[src/rtl/ark_mem_pkg.sv]
// Shared constants and store-buffer entry type for the load/store unit.
// Imported by the store buffer and the mem_access_unit top.
package ark_mem_pkg;

  localparam int ADDR_W     = 16;
  localparam int DATA_W     = 16;
  localparam int MEM_DEPTH  = 256;
  localparam int SB_DEPTH   = 4;
  localparam int STARVE_MAX = 8;

  localparam int SB_PTR_W   = $clog2(SB_DEPTH);
  localparam int SB_CNT_W   = $clog2(SB_DEPTH + 1);
  localparam int STARVE_W   = $clog2(STARVE_MAX + 1);

  typedef struct packed {
    logic [ADDR_W-1:0] addr;
    logic [DATA_W-1:0] data;
  } sb_entry_t;

endpackage

[src/rtl/mem_access_unit_store_buffer.sv]
// In-order circular store buffer with a parallel youngest-match lookup.
// Reports whether the youngest match is the head entry.
import ark_mem_pkg::*;

module store_buffer (
  input  logic              CLK,
  input  logic              RST_n,
  input  logic              push,
  input  logic              pop,
  input  sb_entry_t         pushEntry,
  input  logic [ADDR_W-1:0] lookupAddr,
  output logic              full,
  output logic              empty,
  output sb_entry_t         head,
  output logic              hit,
  output logic              hitHead,
  output logic [DATA_W-1:0] hitData
);

  sb_entry_t               mem [SB_DEPTH];
  logic [SB_PTR_W-1:0]     headPtr;
  logic [SB_PTR_W-1:0]     tailPtr;
  logic [SB_CNT_W-1:0]     count;
  logic [SB_PTR_W-1:0]     idx;

  assign full  = (count == SB_CNT_W'(SB_DEPTH));
  assign empty = (count == '0);
  assign head  = mem[headPtr];

  always_ff @(posedge CLK or negedge RST_n) begin
    if (!RST_n) begin
      headPtr <= '0;
      tailPtr <= '0;
      count   <= '0;
    end else begin
      if (push) tailPtr <= tailPtr + 1'b1;
      if (pop)  headPtr <= headPtr + 1'b1;
      unique case ({push, pop})
        2'b10:   count <= count + 1'b1;
        2'b01:   count <= count - 1'b1;
        default: count <= count;
      endcase
    end
  end

  always_ff @(posedge CLK) begin
    if (push) mem[tailPtr] <= pushEntry;
  end

  // Walk oldest to youngest so the last match seen is the youngest.
  always_comb begin
    hit     = 1'b0;
    hitHead = 1'b0;
    hitData = '0;
    idx     = '0;
    for (int i = 0; i < SB_DEPTH; i++) begin
      idx = headPtr + SB_PTR_W'(i);
      if (SB_CNT_W'(i) < count && mem[idx].addr == lookupAddr) begin
        hit     = 1'b1;
        hitHead = (i == 0);
        hitData = mem[idx].data;
      end
    end
  end

endmodule

[src/rtl/mem_access_unit.sv]
// Load/store unit in front of DataRAM: request accept, SB forwarding,
// RAM port arbitration (load miss over drain), starvation guard, responses.
import ark_mem_pkg::*;

module mem_access_unit (
  input  logic              CLK,
  input  logic              RST_n,
  input  logic              req_valid,
  output logic              req_ready,
  input  logic              req_we,
  input  logic [ADDR_W-1:0] req_addr,
  input  logic [DATA_W-1:0] req_wdata,
  output logic              rsp_valid,
  output logic [DATA_W-1:0] rsp_data,
  output logic              rsp_err,
  output logic              sb_empty,
  output logic [ADDR_W-1:0] DataAddress,
  output logic              ReadMem,
  output logic              WriteMem,
  output logic [DATA_W-1:0] DataIn,
  input  logic [DATA_W-1:0] DataOut
);

  logic                sbFull;
  logic                sbEmpty;
  logic                sbHit;
  logic                sbHitHead;
  logic [DATA_W-1:0]   sbHitData;
  sb_entry_t           sbHead;
  sb_entry_t           pushEntry;

  logic [STARVE_W-1:0] starveCnt;
  logic                forceDrain;
  logic                accept;
  logic                inRange;
  logic                isStore;
  logic                isLoad;
  logic                loadMiss;
  logic                headFwd;
  logic                drain;

  assign forceDrain = (starveCnt == STARVE_W'(STARVE_MAX));
  assign req_ready  = !sbFull && !forceDrain;
  assign accept     = req_valid && req_ready;
  assign inRange    = (req_addr < ADDR_W'(MEM_DEPTH));
  assign isStore    = accept && req_we && inRange;
  assign isLoad     = accept && !req_we && inRange;
  assign loadMiss   = isLoad && !sbHit;
  // Forwarding from the head holds it in place for this cycle.
  assign headFwd    = isLoad && sbHit && sbHitHead;
  assign drain      = !sbEmpty && !loadMiss && !headFwd;
  assign sb_empty   = sbEmpty;
  assign pushEntry  = '{addr: req_addr, data: req_wdata};

  store_buffer u_sb (
    .CLK        (CLK),
    .RST_n      (RST_n),
    .push       (isStore),
    .pop        (drain),
    .pushEntry  (pushEntry),
    .lookupAddr (req_addr),
    .full       (sbFull),
    .empty      (sbEmpty),
    .head       (sbHead),
    .hit        (sbHit),
    .hitHead    (sbHitHead),
    .hitData    (sbHitData)
  );

  always_comb begin
    ReadMem     = 1'b0;
    WriteMem    = 1'b0;
    DataAddress = '0;
    DataIn      = '0;
    unique case (1'b1)
      loadMiss: begin
        ReadMem     = 1'b1;
        DataAddress = req_addr;
      end
      drain: begin
        WriteMem    = 1'b1;
        DataAddress = sbHead.addr;
        DataIn      = sbHead.data;
      end
      default: ;
    endcase
  end

  always_ff @(posedge CLK or negedge RST_n) begin
    if (!RST_n) begin
      starveCnt <= '0;
    end else if (drain) begin
      starveCnt <= '0;
    end else if (loadMiss && !sbEmpty) begin
      starveCnt <= starveCnt + 1'b1;
    end
  end

  always_ff @(posedge CLK or negedge RST_n) begin
    if (!RST_n) begin
      rsp_valid <= 1'b0;
      rsp_err   <= 1'b0;
      rsp_data  <= '0;
    end else begin
      rsp_valid <= accept;
      rsp_err   <= accept && !inRange;
      if (isLoad) rsp_data <= sbHit ? sbHitData : DataOut;
      else        rsp_data <= '0;
    end
  end

endmodule

[config.mk]
export PLATFORM = asap7
export DESIGN_NAME = mem_access_unit
export DESIGN_NICKNAME = d
export VERILOG_FILES = /design/src/rtl/ark_mem_pkg.sv /design/src/rtl/mem_access_unit_store_buffer.sv /design/src/rtl/mem_access_unit.sv
export SDC_FILE = /design/constraint.sdc
export NUM_CORES = 1
export LEC_CHECK = 0
export BUFFER_PORTS_ARGS = -buffer_cell BUFx2_ASAP7_75t_R
export CORE_MARGIN = 1
export CORE_UTILIZATION = 55
export CORNER = BC
export DETAILED_ROUTE_END_ITERATION = 6
export PLACE_DENSITY = 0.85
export SLEW_MARGIN = 10
export SYNTH_ARGS = -nofsm -noshare
export SYNTH_HDL_FRONTEND = slang
export SYNTH_SLANG_ARGS = --single-unit
[constraint.sdc]
# times in ps, capacitances in fF
create_clock -name CLK -period 690 [get_ports CLK]
set_clock_uncertainty 10 [all_clocks]
set_input_delay 103.5 -clock CLK [delete_from_list [all_inputs] [get_ports CLK]]
set_output_delay 103.5 -clock CLK [all_outputs]
set_load 5 [all_outputs]
[asap7_excerpts/config.mk]
# From asap7/config.mk (excerpt)
# A value set with ?= is a default, which the design's own settings replace.
export DONT_USE_CELLS          = *x1p*_ASAP7* *xp*_ASAP7*
export DONT_USE_CELLS          += SDF* ICG*
export PLACE_DENSITY ?= 0.60
export MIN_ROUTING_LAYER       ?= M2
export MIN_CLK_ROUTING_LAYER   ?= M4
export MAX_ROUTING_LAYER       ?= M7
[asap7_excerpts/tech.lef]
# From asap7/lef/asap7_tech_1x_201209.lef (excerpt)
LAYER M2
  TYPE ROUTING ;
  DIRECTION HORIZONTAL ;
  WIDTH 0.018 ;
  PITCH 0.045 0.036 ;
END M2
LAYER M3
  TYPE ROUTING ;
  DIRECTION VERTICAL ;
  PITCH 0.036 ;
  WIDTH 0.018 ;
END M3
LAYER M4
  TYPE ROUTING ;
  DIRECTION HORIZONTAL ;
  PITCH 0.048 ;
  WIDTH 0.024 ;
END M4
LAYER M5
  TYPE ROUTING ;
  DIRECTION VERTICAL ;
  PITCH 0.048 ;
  WIDTH 0.024 ;
END M5
LAYER M6
  TYPE ROUTING ;
  DIRECTION HORIZONTAL ;
  PITCH 0.064 ;
  WIDTH 0.032 ;
END M6
LAYER M7
  TYPE ROUTING ;
  DIRECTION VERTICAL ;
  PITCH 0.064 ;
  WIDTH 0.032 ;
  TYPE ROUTING ;
  DIRECTION VERTICAL ;
END M7
# From asap7/lef/asap7sc7p5t_28_R_1x_220121a.lef (excerpt)
SITE asap7sc7p5t
  CLASS CORE ;
  SIZE 0.054 BY 0.270 ;
END asap7sc7p5t
[asap7_excerpts/setRC.tcl]
# From asap7/setRC.tcl (excerpt)
# kohm/um and fF/um, for estimates until the routed wires are extracted.
set_layer_rc -layer M2 -resistance 4.62311E-02 -capacitance 1.84542E-01
set_layer_rc -layer M3 -resistance 3.63251E-02 -capacitance 1.53955E-01
set_layer_rc -layer M4 -resistance 2.03083E-02 -capacitance 1.89434E-01
set_layer_rc -layer M5 -resistance 1.93005E-02 -capacitance 1.71593E-01
set_layer_rc -layer M6 -resistance 1.18619E-02 -capacitance 1.76146E-01
set_layer_rc -layer M7 -resistance 1.25311E-02 -capacitance 1.47030E-01
set_wire_rc -signal -resistance 3.23151E-02 -capacitance 1.73323E-01
set_wire_rc -clock -resistance 5.13971E-02 -capacitance 1.44549E-01
[asap7_excerpts/cells.lib]
/* Parts of the Liberty data used for synthesis and timing (excerpt, values as in the source). It
   holds, for a selection of cell families, the type with the most instances after synthesis (run
   1). Some cells of the worst setup path after synthesis (run 1) are included. Some of that path's
   arcs have their delay table, with only the index points near the path's slews and loads. Where
   several tables fit an arc's edges, the slowest sets its delay; tables that set no delay on this
   path are left out. The other tables are samples, cut to their first index points. Units and
   nominal conditions, the same in each file, are given once. Other cells, attributes and tables are
   omitted. */
/* asap7/lib/NLDM/asap7sc7p5t_AO_RVT_FF_nldm_211120.lib.gz */
library (asap7sc7p5t_AO_RVT_FF_nldm_211120) {
  delay_model : table_lookup;
  capacitive_load_unit (1,ff);
  leakage_power_unit : "1pW";
  time_unit : "1ps";
  voltage_unit : "1V";
  nom_temperature : 0;
  nom_voltage : 0.77;
  operating_conditions (PVT_0P77V_0C) {
    process : 1;
    temperature : 0;
    voltage : 0.77;
  }
  lu_table_template (delay_template_7x7_x1) {
    variable_1 : input_net_transition;
    variable_2 : total_output_net_capacitance;
  }
  power_lut_template (power_template_7x7_x1) {
    variable_1 : input_transition_time;
    variable_2 : total_output_net_capacitance;
  }
  cell (AO211x2_ASAP7_75t_R) {
    area : 0.23328;
    pin (Y) {
      direction : output;
      function : "(A1 * A2) + (B) + (C)";
      timing () {
        related_pin : "C";
        timing_sense : positive_unate;
        timing_type : combinational;
        when : "(A1 * !A2 * !B)";
        cell_fall (delay_template_7x7_x1) {
          index_1 ("5, 10, 20, 40");
          index_2 ("1.44, 2.88, 5.76");
          values ( \
            "16.0451, 18.5376, 22.6648", \
            "17.4305, 19.9253, 24.1194", \
            "20.1324, 22.6113, 26.7289", \
            "23.9748, 26.5362, 30.7553" \
          );
        }
      }
    }
    pin (A1) {
      direction : input;
      capacitance : 0.99904;
    }
    pin (A2) {
      direction : input;
      capacitance : 0.946684;
    }
    pin (B) {
      direction : input;
      capacitance : 0.903784;
    }
    pin (C) {
      direction : input;
      capacitance : 0.944065;
    }
  }
  cell (AO21x1_ASAP7_75t_R) {
    area : 0.08748;
    leakage_power () {
      value : 82.0151;
    }
    pin (Y) {
      direction : output;
      function : "(A1 * A2) + (B)";
      internal_power () {
        related_pin : "B";
        when : "(!A1 * !A2)";
        rise_power (power_template_7x7_x1) {
          index_1 ("5, 10, 20");
          index_2 ("0.72, 1.44, 2.88");
          values ( \
            "0.124563, 0.130423, 0.135505", \
            "0.118582, 0.123404, 0.128664", \
            "0.11508, 0.119451, 0.125006" \
          );
        }
      }
    }
    pin (A1) {
      direction : input;
      capacitance : 0.620008;
    }
    pin (A2) {
      direction : input;
      capacitance : 0.634173;
    }
    pin (B) {
      direction : input;
      capacitance : 0.634463;
    }
  }
}
/* asap7/lib/NLDM/asap7sc7p5t_INVBUF_RVT_FF_nldm_220122.lib.gz */
library (asap7sc7p5t_INVBUF_RVT_FF_nldm_211120) {
  lu_table_template (delay_template_7x7_x1) {
    variable_1 : input_net_transition;
    variable_2 : total_output_net_capacitance;
  }
  cell (BUFx3_ASAP7_75t_R) {
    area : 0.08748;
    pin (Y) {
      direction : output;
      function : "A";
      timing () {
        related_pin : "A";
        timing_sense : positive_unate;
        timing_type : combinational;
        cell_rise (delay_template_7x7_x1) {
          index_1 ("10, 20");
          index_2 ("5.76, 11.52");
          values ( \
            "17.6644, 22.9715", \
            "20.3944, 25.6585" \
          );
        }
      }
    }
    pin (A) {
      direction : input;
      capacitance : 0.693513;
    }
  }
  cell (INVx1_ASAP7_75t_R) {
    area : 0.04374;
    leakage_power () {
      value : 32.6162;
    }
    pin (Y) {
      direction : output;
      function : "!A";
    }
    pin (A) {
      direction : input;
      capacitance : 0.683716;
    }
  }
  cell (INVx3_ASAP7_75t_R) {
    area : 0.0729;
    pin (Y) {
      direction : output;
      function : "!A";
      timing () {
        related_pin : "A";
        timing_sense : negative_unate;
        timing_type : combinational;
        cell_rise (delay_template_7x7_x1) {
          index_1 ("10, 20");
          index_2 ("1.44, 2.88, 5.76");
          values ( \
            "5.52383, 7.24391, 9.95335", \
            "7.22276, 9.47072, 13.0249" \
          );
        }
      }
    }
    pin (A) {
      direction : input;
      capacitance : 1.95945;
    }
  }
}
/* asap7/lib/NLDM/asap7sc7p5t_SIMPLE_RVT_FF_nldm_211120.lib.gz */
library (asap7sc7p5t_SIMPLE_RVT_FF_nldm_250407) {
  lu_table_template (delay_template_7x7) {
    variable_1 : input_net_transition;
    variable_2 : total_output_net_capacitance;
  }
  power_lut_template (power_template_7x7) {
    variable_1 : input_transition_time;
    variable_2 : total_output_net_capacitance;
  }
  cell (AND4x2_ASAP7_75t_R) {
    area : 0.11664;
    pin (Y) {
      direction : output;
      function : "(A * B * C * D)";
      timing () {
        related_pin : "B";
        timing_sense : positive_unate;
        timing_type : combinational;
        cell_fall (delay_template_7x7) {
          index_1 ("10, 20, 40");
          index_2 ("2.88, 5.76");
          values ( \
            "16.5106, 20.2031", \
            "19.64, 23.3464", \
            "24.2035, 28.001" \
          );
        }
      }
    }
    pin (A) {
      direction : input;
      capacitance : 0.656848;
    }
    pin (B) {
      direction : input;
      capacitance : 0.613642;
    }
    pin (C) {
      direction : input;
      capacitance : 0.611367;
    }
    pin (D) {
      direction : input;
      capacitance : 0.629098;
    }
  }
  cell (NOR2x1_ASAP7_75t_R) {
    area : 0.08748;
    cell_leakage_power : 45.8729;
    leakage_power () {
      value : 45.8729;
    }
    pin (Y) {
      direction : output;
      function : "(!A * !B)";
      internal_power () {
        related_pin : "B";
        rise_power (power_template_7x7) {
          index_1 ("5, 10");
          index_2 ("0.72, 1.44, 2.88");
          values ( \
            "0.582777, 0.596245, 0.607077", \
            "0.567803, 0.578972, 0.593691" \
          );
        }
      }
    }
    pin (A) {
      direction : input;
      capacitance : 1.08944;
    }
    pin (B) {
      direction : input;
      capacitance : 1.10419;
    }
  }
  cell (OR2x6_ASAP7_75t_R) {
    area : 0.17496;
    pin (Y) {
      direction : output;
      function : "(A) + (B)";
      timing () {
        related_pin : "B";
        timing_sense : positive_unate;
        timing_type : combinational;
        cell_fall (delay_template_7x7) {
          index_1 ("5, 10, 20, 40");
          index_2 ("2.88, 5.76, 11.52");
          values ( \
            "18.3755, 20.3946, 23.6763", \
            "19.5842, 21.6025, 24.8864", \
            "21.9088, 23.9224, 27.1993", \
            "25.7401, 27.8116, 31.1491" \
          );
        }
      }
    }
    pin (A) {
      direction : input;
      capacitance : 1.11296;
    }
    pin (B) {
      direction : input;
      capacitance : 1.10821;
    }
  }
}
* Use of the excerpt's cells after synthesis (run 1)
** Cells by type
- AO21x1 :: number 175, total area 15.309 um2
- INVx1 :: number 142, total area 6.211 um2
- NOR2x1 :: number 139, total area 12.160 um2
- BUFx3 :: number 19, total area 1.662 um2
- AO211x2 :: number 12, total area 2.799 um2
- OR2x6 :: number 2, total area 0.350 um2
- AND4x2 :: number 2, total area 0.233 um2
- INVx3 :: number 2, total area 0.146 um2
- types not in the excerpt (37) :: number 969, total area 134.253 um2
- all cells :: number 1462, total area 173.123 um2

* Slew, load and delay along the worst setup path after synthesis (run 1)
OpenSTA, ideal clock, no wires.
** Start of the path
- Kind :: input-to-output
- Arrival at the input port :: 103.5 ps
** Arcs
- BUFx2 :: pins A to Y, edges rise to rise, input slew 0.0 ps, fanout 9, load capacitance 6.47 fF, arc delay 18.7 ps
- NOR2x1 :: pins B to Y, edges rise to fall, input slew 22.0 ps, fanout 2, load capacitance 0.88 fF, arc delay 9.6 ps
- OA211x2 :: pins C to Y, edges fall to fall, input slew 14.4 ps, fanout 1, load capacitance 0.63 fF, arc delay 28.5 ps
- AO21x1 :: pins B to Y, edges fall to fall, input slew 9.2 ps, fanout 1, load capacitance 0.52 fF, arc delay 15.3 ps
- OR5x1 :: pins C to Y, edges fall to fall, input slew 6.3 ps, fanout 2, load capacitance 2.00 fF, arc delay 35.2 ps
- AO211x2 :: pins C to Y, edges fall to fall, input slew 18.2 ps, fanout 1, load capacitance 0.56 fF, arc delay 18.1 ps
- OR5x1 :: pins E to Y, edges fall to fall, input slew 5.7 ps, fanout 1, load capacitance 0.69 fF, arc delay 31.5 ps
- BUFx3 :: pins A to Y, edges fall to fall, input slew 11.2 ps, fanout 8, load capacitance 4.95 fF, arc delay 17.7 ps
- AND4x2 :: pins B to Y, edges fall to fall, input slew 11.5 ps, fanout 5, load capacitance 3.75 fF, arc delay 18.1 ps
- OR2x6 :: pins B to Y, edges fall to fall, input slew 12.5 ps, fanout 4, load capacitance 4.70 fF, arc delay 21.4 ps
- INVx3 :: pins A to Y, edges fall to rise, input slew 11.2 ps, fanout 6, load capacitance 4.18 fF, arc delay 8.8 ps
- BUFx3 :: pins A to Y, edges rise to rise, input slew 11.2 ps, fanout 10, load capacitance 10.16 fF, arc delay 22.0 ps
- OA21x2 :: pins B to Y, edges rise to rise, input slew 23.3 ps, fanout 1, load capacitance 5.00 fF, arc delay 25.2 ps
** At the end point
- Arrival time :: 373.7 ps
- Required time :: 576.5 ps
- Setup slack :: 202.8 ps

==> reports/metrics.yaml, run 1 <==
finalMaxSlewViolations: 0
cts-root-to-sink-buffers: 2
clk-insertion-delay-late_ps: 66
fillcell_total: 1517
netlist_cell_types: 45
worst-r2r-cell-count: 11
syn-cell-area_um2: 173
dr.first_iter.drc_count: 313
synthesis.instances: 1462
slew-limit-headroom_pct: 20.4
critical_path.reg2reg.endpoint: "u_sb.headPtr[0]"
number_of_setup_buffers_added_after_cts: 0
grt_max_degree: 149
min_path_cells: 1
diodes: 0
dpl_worst_slack_ps: 103
synth_seq_area_share_pct: 27.9
critPathLaunch: "u_sb.headPtr[1]"
ys_seq_elements: 157
timing_hold_violations_final: 0
synth_compound_gate_area_share_pct: 32.2
cts_tree: "built"
first_global_vias: 11747
clkTransAtPathRegs_ps: 14
post_cts_resize_count: 0
post_synth_xor_area_fraction_pct: 4.91
core.rowCount: 65
detail_route.wl_per_cell_um: 2.43
final-setup-viol-count: 0
worstPathMaxFanout: 91
setup.worst_path.end_class: "output pin"
htreeDepth: 4
place.gp.congestion: 0.616
antenna_violating_nets_post_route: 0
synth_comb_area_leader: "compound AO/OA/AOI/OAI gates"
worst-setup-path-type: "reg -> out"
cap_viol_max_count: 0
cp-start-kind: "flip-flop"
route.vias.total: 13396
cellPowerDensity_nw_per_um2: 9910
status: "finished, final reports clean"
reg2reg_slack_ps: 181
fin_ws_ps: 5.13
placement.io_buffers: 105
place_area_um2: 177
globalRoute.totalOverflow: 0
cts_root_buf: "BUFx4_ASAP7_75t_R"
worst_endpoint_data_arrival_time_ps: 571
grt_first_pass_wirelength_mm: 6.09
drc_errors: 0
cts_buffers: 17
tightestPinTransition_ps: 255
irDropWorstVdd_uv: 4670
worstHoldStart: "u_sb.mem[1][29]"
dr.pass1.iters: 4
timing.rr.start: "u_sb.headPtr[1]"
drive_above_1_share_pct: 36.2
synth_adder_area_share_pct: 0
core_area_um2: 311
drt-vias-per-instance: 8.13
period_needed_ps: 685
final_min_period_over_clock_period_pct: 99.3
grt_setup_unrepaired: "no"
dieArea_um2: 390
hold_endpoint: "u_sb.mem[1][29]"
grtUsageTotal_pct: 12.3
fmaxAchievable_mhz: 1460
cts.sinks: 157
floorplan.die.width_um: 19.7
power.leakage_nw: 122
stdcell_area_um2: 184
detailedPlacementHpwl_mm: 2.74
worst_ep_required_time_ps: 577
totalNegativeSetupSlack_ps: 0
final_nets: 1556
ys_warn_count: 1
syn-mean-instance-area_um2: 0.118
io_pins: 106
area_delta_synth_final_pct: 6.18
dieHeight_um: 19.7
simple_gate_fraction_of_synth_area_pct: 25.5
worstHoldPathType: "reg -> reg"
start_util_pct: 55.7
routed_wirelength_mm: 4.01
[power by group]
group          switching [mW]  internal (mW)
sequential             0.0105          0.334
combinational           0.627          0.490
clock                   0.164          0.196
[registers in the layout (all words and copies together), names as in the netlist]
| signal | flops |
|---|---|
| u_sb.count | 3 |
| u_sb.tailPtr | 2 |
| rsp_data | 16 |
| rsp_valid | 1 |
| u_sb.headPtr | 2 |
| u_sb.mem | 128 |
| rsp_err | 1 |
| starveCnt | 4 |
[metrics by stage]
step / cells / power (mW) / utilization, % / hold WS, ps
CTS: 1645 / 1.81 / 59.0 / 30.5
detailed placement: 1613 / 1.46 / 56.9 / 30.1
floorplan: 1490 / 1.36 / - / 28.2
global placement: 1613 / 1.45 / 56.9 / 29.7
global route: 1647 / 1.86 / 59.1 / 32.0
finish: 1647 / 1.82 / 59.1 / 30.6
[cell families (layout without fill, tap and decap cells)]
group                  after synthesis  in the layout
AO/OA/AOI/OAI                      508            508
AND/OR/NAND/NOR                    477            478
buffers and inverters              266            292
flip-flops                         157            157
XOR/XNOR                            53             53
other                                1             29
[worst max path at each step]
stage                 endpoint  slack [ps]  depth (start not counted)
6_report        DataAddress[7]           5                         12
5_1_grt         DataAddress[7]          16                         12
4_1_cts         DataAddress[3]          33                         13
3_5_place_dp    DataAddress[3]         103                         13
3_3_place_gp    DataAddress[4]         116                         13
2_1_floorplan  DataAddress[14]         203                         13
[placed cells by master, fill, tap and decap left out, types with 3 or more instances in the layout]
master,n
CKINVDCx5p33_ASAP7_75t_R,4
AO21x1_ASAP7_75t_R,175
XNOR2x2_ASAP7_75t_R,49
NOR3x1_ASAP7_75t_R,10
BUFx3_ASAP7_75t_R,7
BUFx2_ASAP7_75t_R,105
OAI22x1_ASAP7_75t_R,3
OAI21x1_ASAP7_75t_R,28
OR2x2_ASAP7_75t_R,7
OR4x1_ASAP7_75t_R,43
NOR2x1_ASAP7_75t_R,139
AND5x1_ASAP7_75t_R,4
AO21x2_ASAP7_75t_R,9
DFFASRHQNx1_ASAP7_75t_R,29
AO32x1_ASAP7_75t_R,8
AO211x2_ASAP7_75t_R,12
AOI21x1_ASAP7_75t_R,58
OR5x1_ASAP7_75t_R,8
BUFx6f_ASAP7_75t_R,3
AO33x2_ASAP7_75t_R,16
INVx1_ASAP7_75t_R,142
NAND3x1_ASAP7_75t_R,4
NAND2x1_ASAP7_75t_R,112
OR3x1_ASAP7_75t_R,13
DFFHQNx1_ASAP7_75t_R,128
XOR2x2_ASAP7_75t_R,4
AO22x1_ASAP7_75t_R,6
INVx3_ASAP7_75t_R,3
OA211x2_ASAP7_75t_R,104
AOI211x1_ASAP7_75t_R,10
AND2x2_ASAP7_75t_R,113
BUFx10_ASAP7_75t_R,16
AND3x1_ASAP7_75t_R,9
AND4x1_ASAP7_75t_R,8
TIEHIx1_ASAP7_75t_R,29
INVx8_ASAP7_75t_R,3
OA21x2_ASAP7_75t_R,75
[timing repair]
item,4_1_cts,5_1_grt
hold endpoints to repair,0,0
hold buffers,0,0
setup endpoints to repair,0,5
[critical path, cell delays in order (launching register included)]
cell and delay [ps]:
DFFASRHQNx1_ASAP7_75t_R 49, BUFx6f_ASAP7_75t_R 29, BUFx16f_ASAP7_75t_R 32, OA211x2_ASAP7_75t_R 71, NOR2x1_ASAP7_75t_R 14, NOR2x1_ASAP7_75t_R 9, OR5x1_ASAP7_75t_R 35, OR5x1_ASAP7_75t_R 46
AND4x2_ASAP7_75t_R 39, OR2x6_ASAP7_75t_R 28, INVx3_ASAP7_75t_R 25, AO32x1_ASAP7_75t_R 28, BUFx2_ASAP7_75t_R 20
[layer usage]
metal	wire [µm]	vias up	track usage [%]
M4	603	143	3.95
M3	1880	1094	24.1
M6	2	0	0
M1	-	5082	-
M5	127	4	2.85
M2	1400	7073	28.9
M7	0	-	0
[cells in the mapped netlist (all sizes together)]
cell,instances,area share [%]
AND2,113,5.7
AO21,184,9.4
XNOR2,49,4.5
OA211,104,7.0
OAI22,3,0.25
OR3,14,0.72
AO33,16,1.3
NOR2,139,7.0
AO22,6,0.45
OA22,1,0.084
TIEHI,1,0.025
AOI21,58,3.9
OR4,43,2.5
AOI22,1,0.084
AND3,12,0.67
INV,145,3.7
DFFASRHQN,29,6.4
AO222,1,0.10
AND4,9,0.55
AOI211,10,1.0
AO32,8,0.54
OR5,8,0.54
NAND3,4,0.37
NOR3,10,0.93
XOR2,4,0.37
AO211,12,1.6
BUF,121,5.8
DFFHQN,128,22
OA21,75,4.4
OR2,9,0.56
AND5,4,0.27
OAI21,28,1.9
NAND2,112,5.7
AO221,1,0.084
[final cells by class]
cell class                 instances  area (µm²)  area share, %
inverter                         145        6.42           3.49
tie                               29        1.27          0.690
tap                              130        3.79           2.06
clock buffer                      21        4.45           2.42
multi-input combinational       1039         109           59.0
sequential                       157        48.3           26.3
clock inverter                    11        2.13           1.16
timing repair buffer             115        8.94           4.86
(Power assumes the default switching activity.)
==> run 2, diff against run 1 <==
- CELL_PAD_IN_SITES_DETAIL_PLACEMENT: unset -> 1
- CELL_PAD_IN_SITES_GLOBAL_PLACEMENT: unset -> 2
- CORE_UTILIZATION: 55 -> 43
- PLACE_DENSITY: 0.85 -> 0.95
==> reports/metrics.yaml, run 2 (synthesized netlist as in run 1, its figures left out) <==
routed_wirelength_mm: 4.49
timing.rr.start: "u_sb.headPtr[1]"
grt_max_degree: 149
final-setup-viol-count: 0
worst-setup-path-type: "reg -> out"
floorplan.die.width_um: 22.1
worstHoldStart: "u_sb.mem[1][24]"
stdcell_area_um2: 183
dr.first_iter.drc_count: 380
start_util_pct: 43.3
timing.critical_path.max_delay_family: "compound AO/OA/AOI/OAI gates"
cts-root-to-sink-buffers: 2
cts_root_buf: "BUFx4_ASAP7_75t_R"
critical-path-max-stage-delay_ps: 91
clk-insertion-delay-late_ps: 67
htreeDepth: 4
first_global_vias: 12122
diodes: 0
grt_setup_unrepaired: "no"
cts_tree: "built"
dieHeight_um: 22.1
period_needed_ps: 665
power.leakage_nw: 121
dieArea_um2: 487
reg2reg_slack_ps: 185
critical_path.reg2reg.endpoint: "rsp_data[6]"
irDropWorstVdd_uv: 4670
setup.worst_path.end_class: "output pin"
cp-start-kind: "flip-flop"
cap_viol_max_count: 0
cellPowerDensity_nw_per_um2: 10100
largest_reg_flops: 128
antenna_violating_nets_post_route: 0
worst_ep_required_time_ps: 577
placement.io_buffers: 105
worst-r2r-cell-count: 9
post_cts_resize_count: 0
cts.sinks: 157
detailedPlacementHpwl_mm: 3.18
grt_first_pass_wirelength_mm: 6.76
worstHoldPathType: "reg -> reg"
worst_endpoint_data_arrival_time_ps: 551
tightestPinTransition_ps: 319
area_delta_synth_final_pct: 5.91
drive_above_1_share_pct: 36.3
totalNegativeSetupSlack_ps: 0
place.gp.congestion: 0.609
total_routed_wire_length_on_the_m2_layer_mm: 1.81
io_pins: 106
hold_endpoint: "u_sb.mem[1][24]"
slew-limit-headroom_pct: 0.274
grtUsageTotal_pct: 11.1
drc_errors: 0
route.vias.total: 13342
number_of_setup_buffers_added_after_cts: 0
timing_hold_violations_final: 0
dr.pass1.iters: 4
core_area_um2: 400
holdBufCountCts: 0
final_nets: 1556
most_used_cells_in_the_layout_excluding_fill_and_tap_cells: "AO21x1_ASAP7_75t_R, INVx1_ASAP7_75t_R, NOR2x1_ASAP7_75t_R"
final_common_cell: "AO21x1_ASAP7_75t_R"
min_path_cells: 1
drt-vias-per-instance: 8.01
worstPathMaxFanout: 148
m3WireLength_mm: 2.06
critPathBufInv: 3
detail_route.wl_per_cell_um: 2.70
path_cells: "BUFx6f -> OA211x2 -> AO21x1 -> AO21x1 -> OR4x1 -> OR4x1 -> AND4x2 -> OR2x6 -> INVx3 -> AO32x1 -> BUFx2"
fmaxAchievable_mhz: 1500
clkTransAtPathRegs_ps: 13
cts_buffers: 17
globalRoute.totalOverflow: 0
final_min_period_over_clock_period_pct: 96.4
wl_m4_um: 515
status: "finished, final reports clean"
crit_path_top_delay_cell: "OA211x2_ASAP7_75t_R"
finalMaxSlewViolations: 0
place_area_um2: 178
largest_register: "u_sb.mem"
layout_top_registers: "u_sb.mem x128, rsp_data x16, starveCnt x4"
core.rowCount: 74
-- run 2: cell count changes in the layout (fill, tap and decap cells not counted) --
cell	before	now
INVx3_ASAP7_75t_R	3	5
INVx8_ASAP7_75t_R	3	0
AND4x1_ASAP7_75t_R	8	7
BUFx3_ASAP7_75t_R	7	8
BUFx12_ASAP7_75t_R	0	1
CKINVDCx6p67_ASAP7_75t_R	0	1
BUFx2_ASAP7_75t_R	105	107
INVx6_ASAP7_75t_R	2	1
BUFx16f_ASAP7_75t_R	1	0
INVx5_ASAP7_75t_R	1	4
CKINVDCx5p33_ASAP7_75t_R	4	0
-- run 2: routing by layer --
metal,up-vias,share of wire (%),global-route usage [%]
M5,0,2.2,2.31
M7,-,0,0
M6,0,0,0
M1,5079,-,-
M2,7401,40,27.3
M3,739,46,21.3
M4,123,11,3.56
-- run 2: worst max-delay path by stage --
stage	slack, ps	to	cells after the start	startpoint
6_report	25	DataAddress[3]	11	u_sb.headPtr[1]
4_1_cts	68	DataAddress[3]	13	u_sb.headPtr[0]
3_3_place_gp	144	DataAddress[4]	13	u_sb.headPtr[0]
2_1_floorplan	203	DataAddress[14]	13	req_addr[3]
5_1_grt	34	DataAddress[3]	13	u_sb.headPtr[0]
3_5_place_dp	138	DataAddress[3]	13	u_sb.headPtr[1]
-- run 2: metrics by stage --
stage / hold WS, ps / instances / utilization, % / total power [mW] / setup slack [ps]
floorplan: 28.2 / 1490 / - / 1.36 / 203
global route: 31.5 / 1665 / 45.8 / 1.89 / 33.9
CTS: 30.6 / 1665 / 45.8 / 1.83 / 68.0
finish: 30.7 / 1665 / 45.8 / 1.85 / 25.0
detailed placement: 29.8 / 1633 / 44.4 / 1.48 / 138
global placement: 29.8 / 1633 / 44.4 / 1.47 / 144
-- run 2: final cells by class --
type,count,area [µm²]
inverters,145,6.42
clock buffers,23,4.74
fillers,2663,217
well taps,148,4.32
tie cells,29,1.27
multi-input cells,1038,108
flip-flops and latches,157,48.3
repair buffers,116,8.79
clock inverters,9,1.09
-- run 2: where the power goes --
group	internal, mW	switching [mW]
logic	0.512	0.635
clock network	0.202	0.151
registers	0.334	0.0113
total	1.05	0.797
==> run 3, diff against run 2 <==
- PLACE_DENSITY: 0.95 -> unset
- PLACE_DENSITY_LB_ADDON: unset -> 0.1
- RECOVER_POWER: unset -> 100
==> reports/metrics.yaml, run 3 (synthesized netlist as in run 1, its figures left out) <==
timing_hold_violations_final: 0
grt_first_pass_wirelength_mm: 6.90
timing.critical_path.max_delay_family: "simple AND/OR/NAND/NOR gates"
global_route.peak_usage_layer: "M2"
floorplan.die.width_um: 22.1
worstPathMaxFanout: 90
final_min_period_over_clock_period_pct: 96.7
critical_path.reg2reg.endpoint: "rsp_data[8]"
worst-r2r-cell-count: 11
final-setup-viol-count: 0
largest_register: "u_sb.mem"
cp-start-kind: "flip-flop"
multiInputGateArea_um2: 108
finalMaxSlewViolations: 0
power_frac_seq_pct: 18.2
clkTransAtPathRegs_ps: 13
period_needed_ps: 668
critical-path-max-stage-delay_ps: 63
reg2reg_slack_ps: 158
grt_max_degree: 149
cts_buffers: 17
irDropWorstVdd_uv: 5830
totalNegativeSetupSlack_ps: 0
worst_endpoint_data_arrival_time_ps: 554
power.leakage_nw: 123
clock_power_share_pct: 21.8
dieHeight_um: 22.1
timing.rr.start: "u_sb.headPtr[1]"
core_area_um2: 400
slew-limit-headroom_pct: 10.2
core.rowCount: 74
fillcell_total: 2731
start_util_pct: 43.3
grt_setup_unrepaired: "no"
route.vias.total: 13367
dr.pass1.iters: 4
comb_power_share_pct: 60.0
worst-setup-path-type: "reg -> out"
largest_reg_flops: 128
p_switching_mw: 0.816
diodes: 0
detailedPlacementHpwl_mm: 3.33
first_global_vias: 11674
hold_endpoint: "u_sb.mem[2][28]"
worstHoldPathType: "reg -> reg"
status: "finished, final reports clean"
placement.io_buffers: 105
dr.first_iter.drc_count: 357
area_delta_synth_final_pct: 7.02
cts_root_buf: "BUFx4_ASAP7_75t_R"
final_common_cell: "AO21x1_ASAP7_75t_R"
clk-insertion-delay-late_ps: 68
detail_route.wl_per_cell_um: 2.84
cts_tree: "built"
gr-usage-m3_pct: 20.0
io_pins: 106
cts-root-to-sink-buffers: 2
cts.sinks: 157
setup.worst_path.end_class: "output pin"
cap_viol_max_count: 0
drc_errors: 0
crit_path_top_delay_cell: "OA211x2_ASAP7_75t_R"
drt-vias-per-instance: 8.01
cp_num_cells: 12
grt_use_m2_pct: 31.9
htreeDepth: 4
dieArea_um2: 487
routed_wirelength_mm: 4.74
m4_usage_pct: 3.75
ff_latch_area_um2: 48.3
worstHoldStart: "u_sb.mem[2][28]"
place.gp.congestion: 0.588
tightestPinTransition_ps: 288
most_used_cells_in_the_layout_excluding_fill_and_tap_cells: "AO21x1_ASAP7_75t_R, INVx1_ASAP7_75t_R, NOR2x1_ASAP7_75t_R"
final_core_util_pct: 46.3
critPathBufInv: 4
cell_internal_pwr_mw: 1.08
drive_above_1_share_pct: 36.0
final_nets: 1560
grtUsageTotal_pct: 11.7
worst_ep_required_time_ps: 577
fmaxAchievable_mhz: 1500
power.switching_fraction_pct: 43.0
min_path_cells: 1
globalRoute.totalOverflow: 0
path_cells: "BUFx6f -> BUFx16f -> OA211x2 -> NOR2x1 -> NOR2x1 -> OR5x1 -> OR5x1 -> AND4x2 -> OR2x6 -> INVx3 -> AO32x1 -> BUFx2"
layout_top_registers: "u_sb.mem x128, rsp_data x16, starveCnt x4"
cellPowerDensity_nw_per_um2: 10200
antenna_violating_nets_post_route: 0
[run 3: routing by layer]
metal  wire (µm)  vias to the layer above
M5            78                        0
M3          1990                      662
M2          2230                     7538
M1             -                     5090
M7             0                        -
M4           438                       77
M6             0                        0
[run 3: cell type report]
class | count | area share (%)
multi-input cells | 1039 | 58.5
clock inverters | 8 | 0.811
inverters | 145 | 3.46
clock buffers | 24 | 3.14
flip-flops and latches | 157 | 26.1
repair buffers | 119 | 4.98
tie cells | 29 | 0.685
well taps | 148 | 2.33
[run 3: how the worst max path moves through the flow]
stage                         start               to  slack, ps
detailed placement  u_sb.headPtr[1]   DataAddress[0]        101
global route        u_sb.headPtr[1]   DataAddress[0]         12
finish              u_sb.headPtr[1]   DataAddress[0]         22
global placement    u_sb.headPtr[1]   DataAddress[2]        105
floorplan               req_addr[3]  DataAddress[14]        203
CTS                 u_sb.headPtr[1]   DataAddress[0]         21
[run 3: power groups by stage]
stage | clock network, mW | registers, mW | logic, mW
after floorplan | 0 | 0.354 | 1.00
after global placement | 0 | 0.356 | 1.13
after detailed placement | 0 | 0.356 | 1.13
after CTS | 0.417 | 0.346 | 1.14
after global routing | 0.430 | 0.346 | 1.18
final | 0.413 | 0.345 | 1.14
[run 3: stage by stage]
| stage | cells | hold WS (ps) | power (mW) | area, µm² | worst slack (ps) |
|---|---|---|---|---|---|
| after CTS | 1667 | 30.2 | 1.90 | 185 | 21.0 |
| after global routing | 1669 | 31.3 | 1.95 | 185 | 12.0 |
| after global placement | 1635 | 29.8 | 1.48 | 178 | 105 |
| after floorplan | 1490 | 28.2 | 1.36 | 174 | 203 |
| after detailed placement | 1635 | 29.9 | 1.49 | 178 | 101 |
| final | 1669 | 30.1 | 1.90 | 185 | 22.5 |
[run 3: repair_timing]
item,in CTS,in global routing
setup buffers,0,0
setup endpoints to repair,0,32
hold buffers,0,0
gates resized for setup,0,1
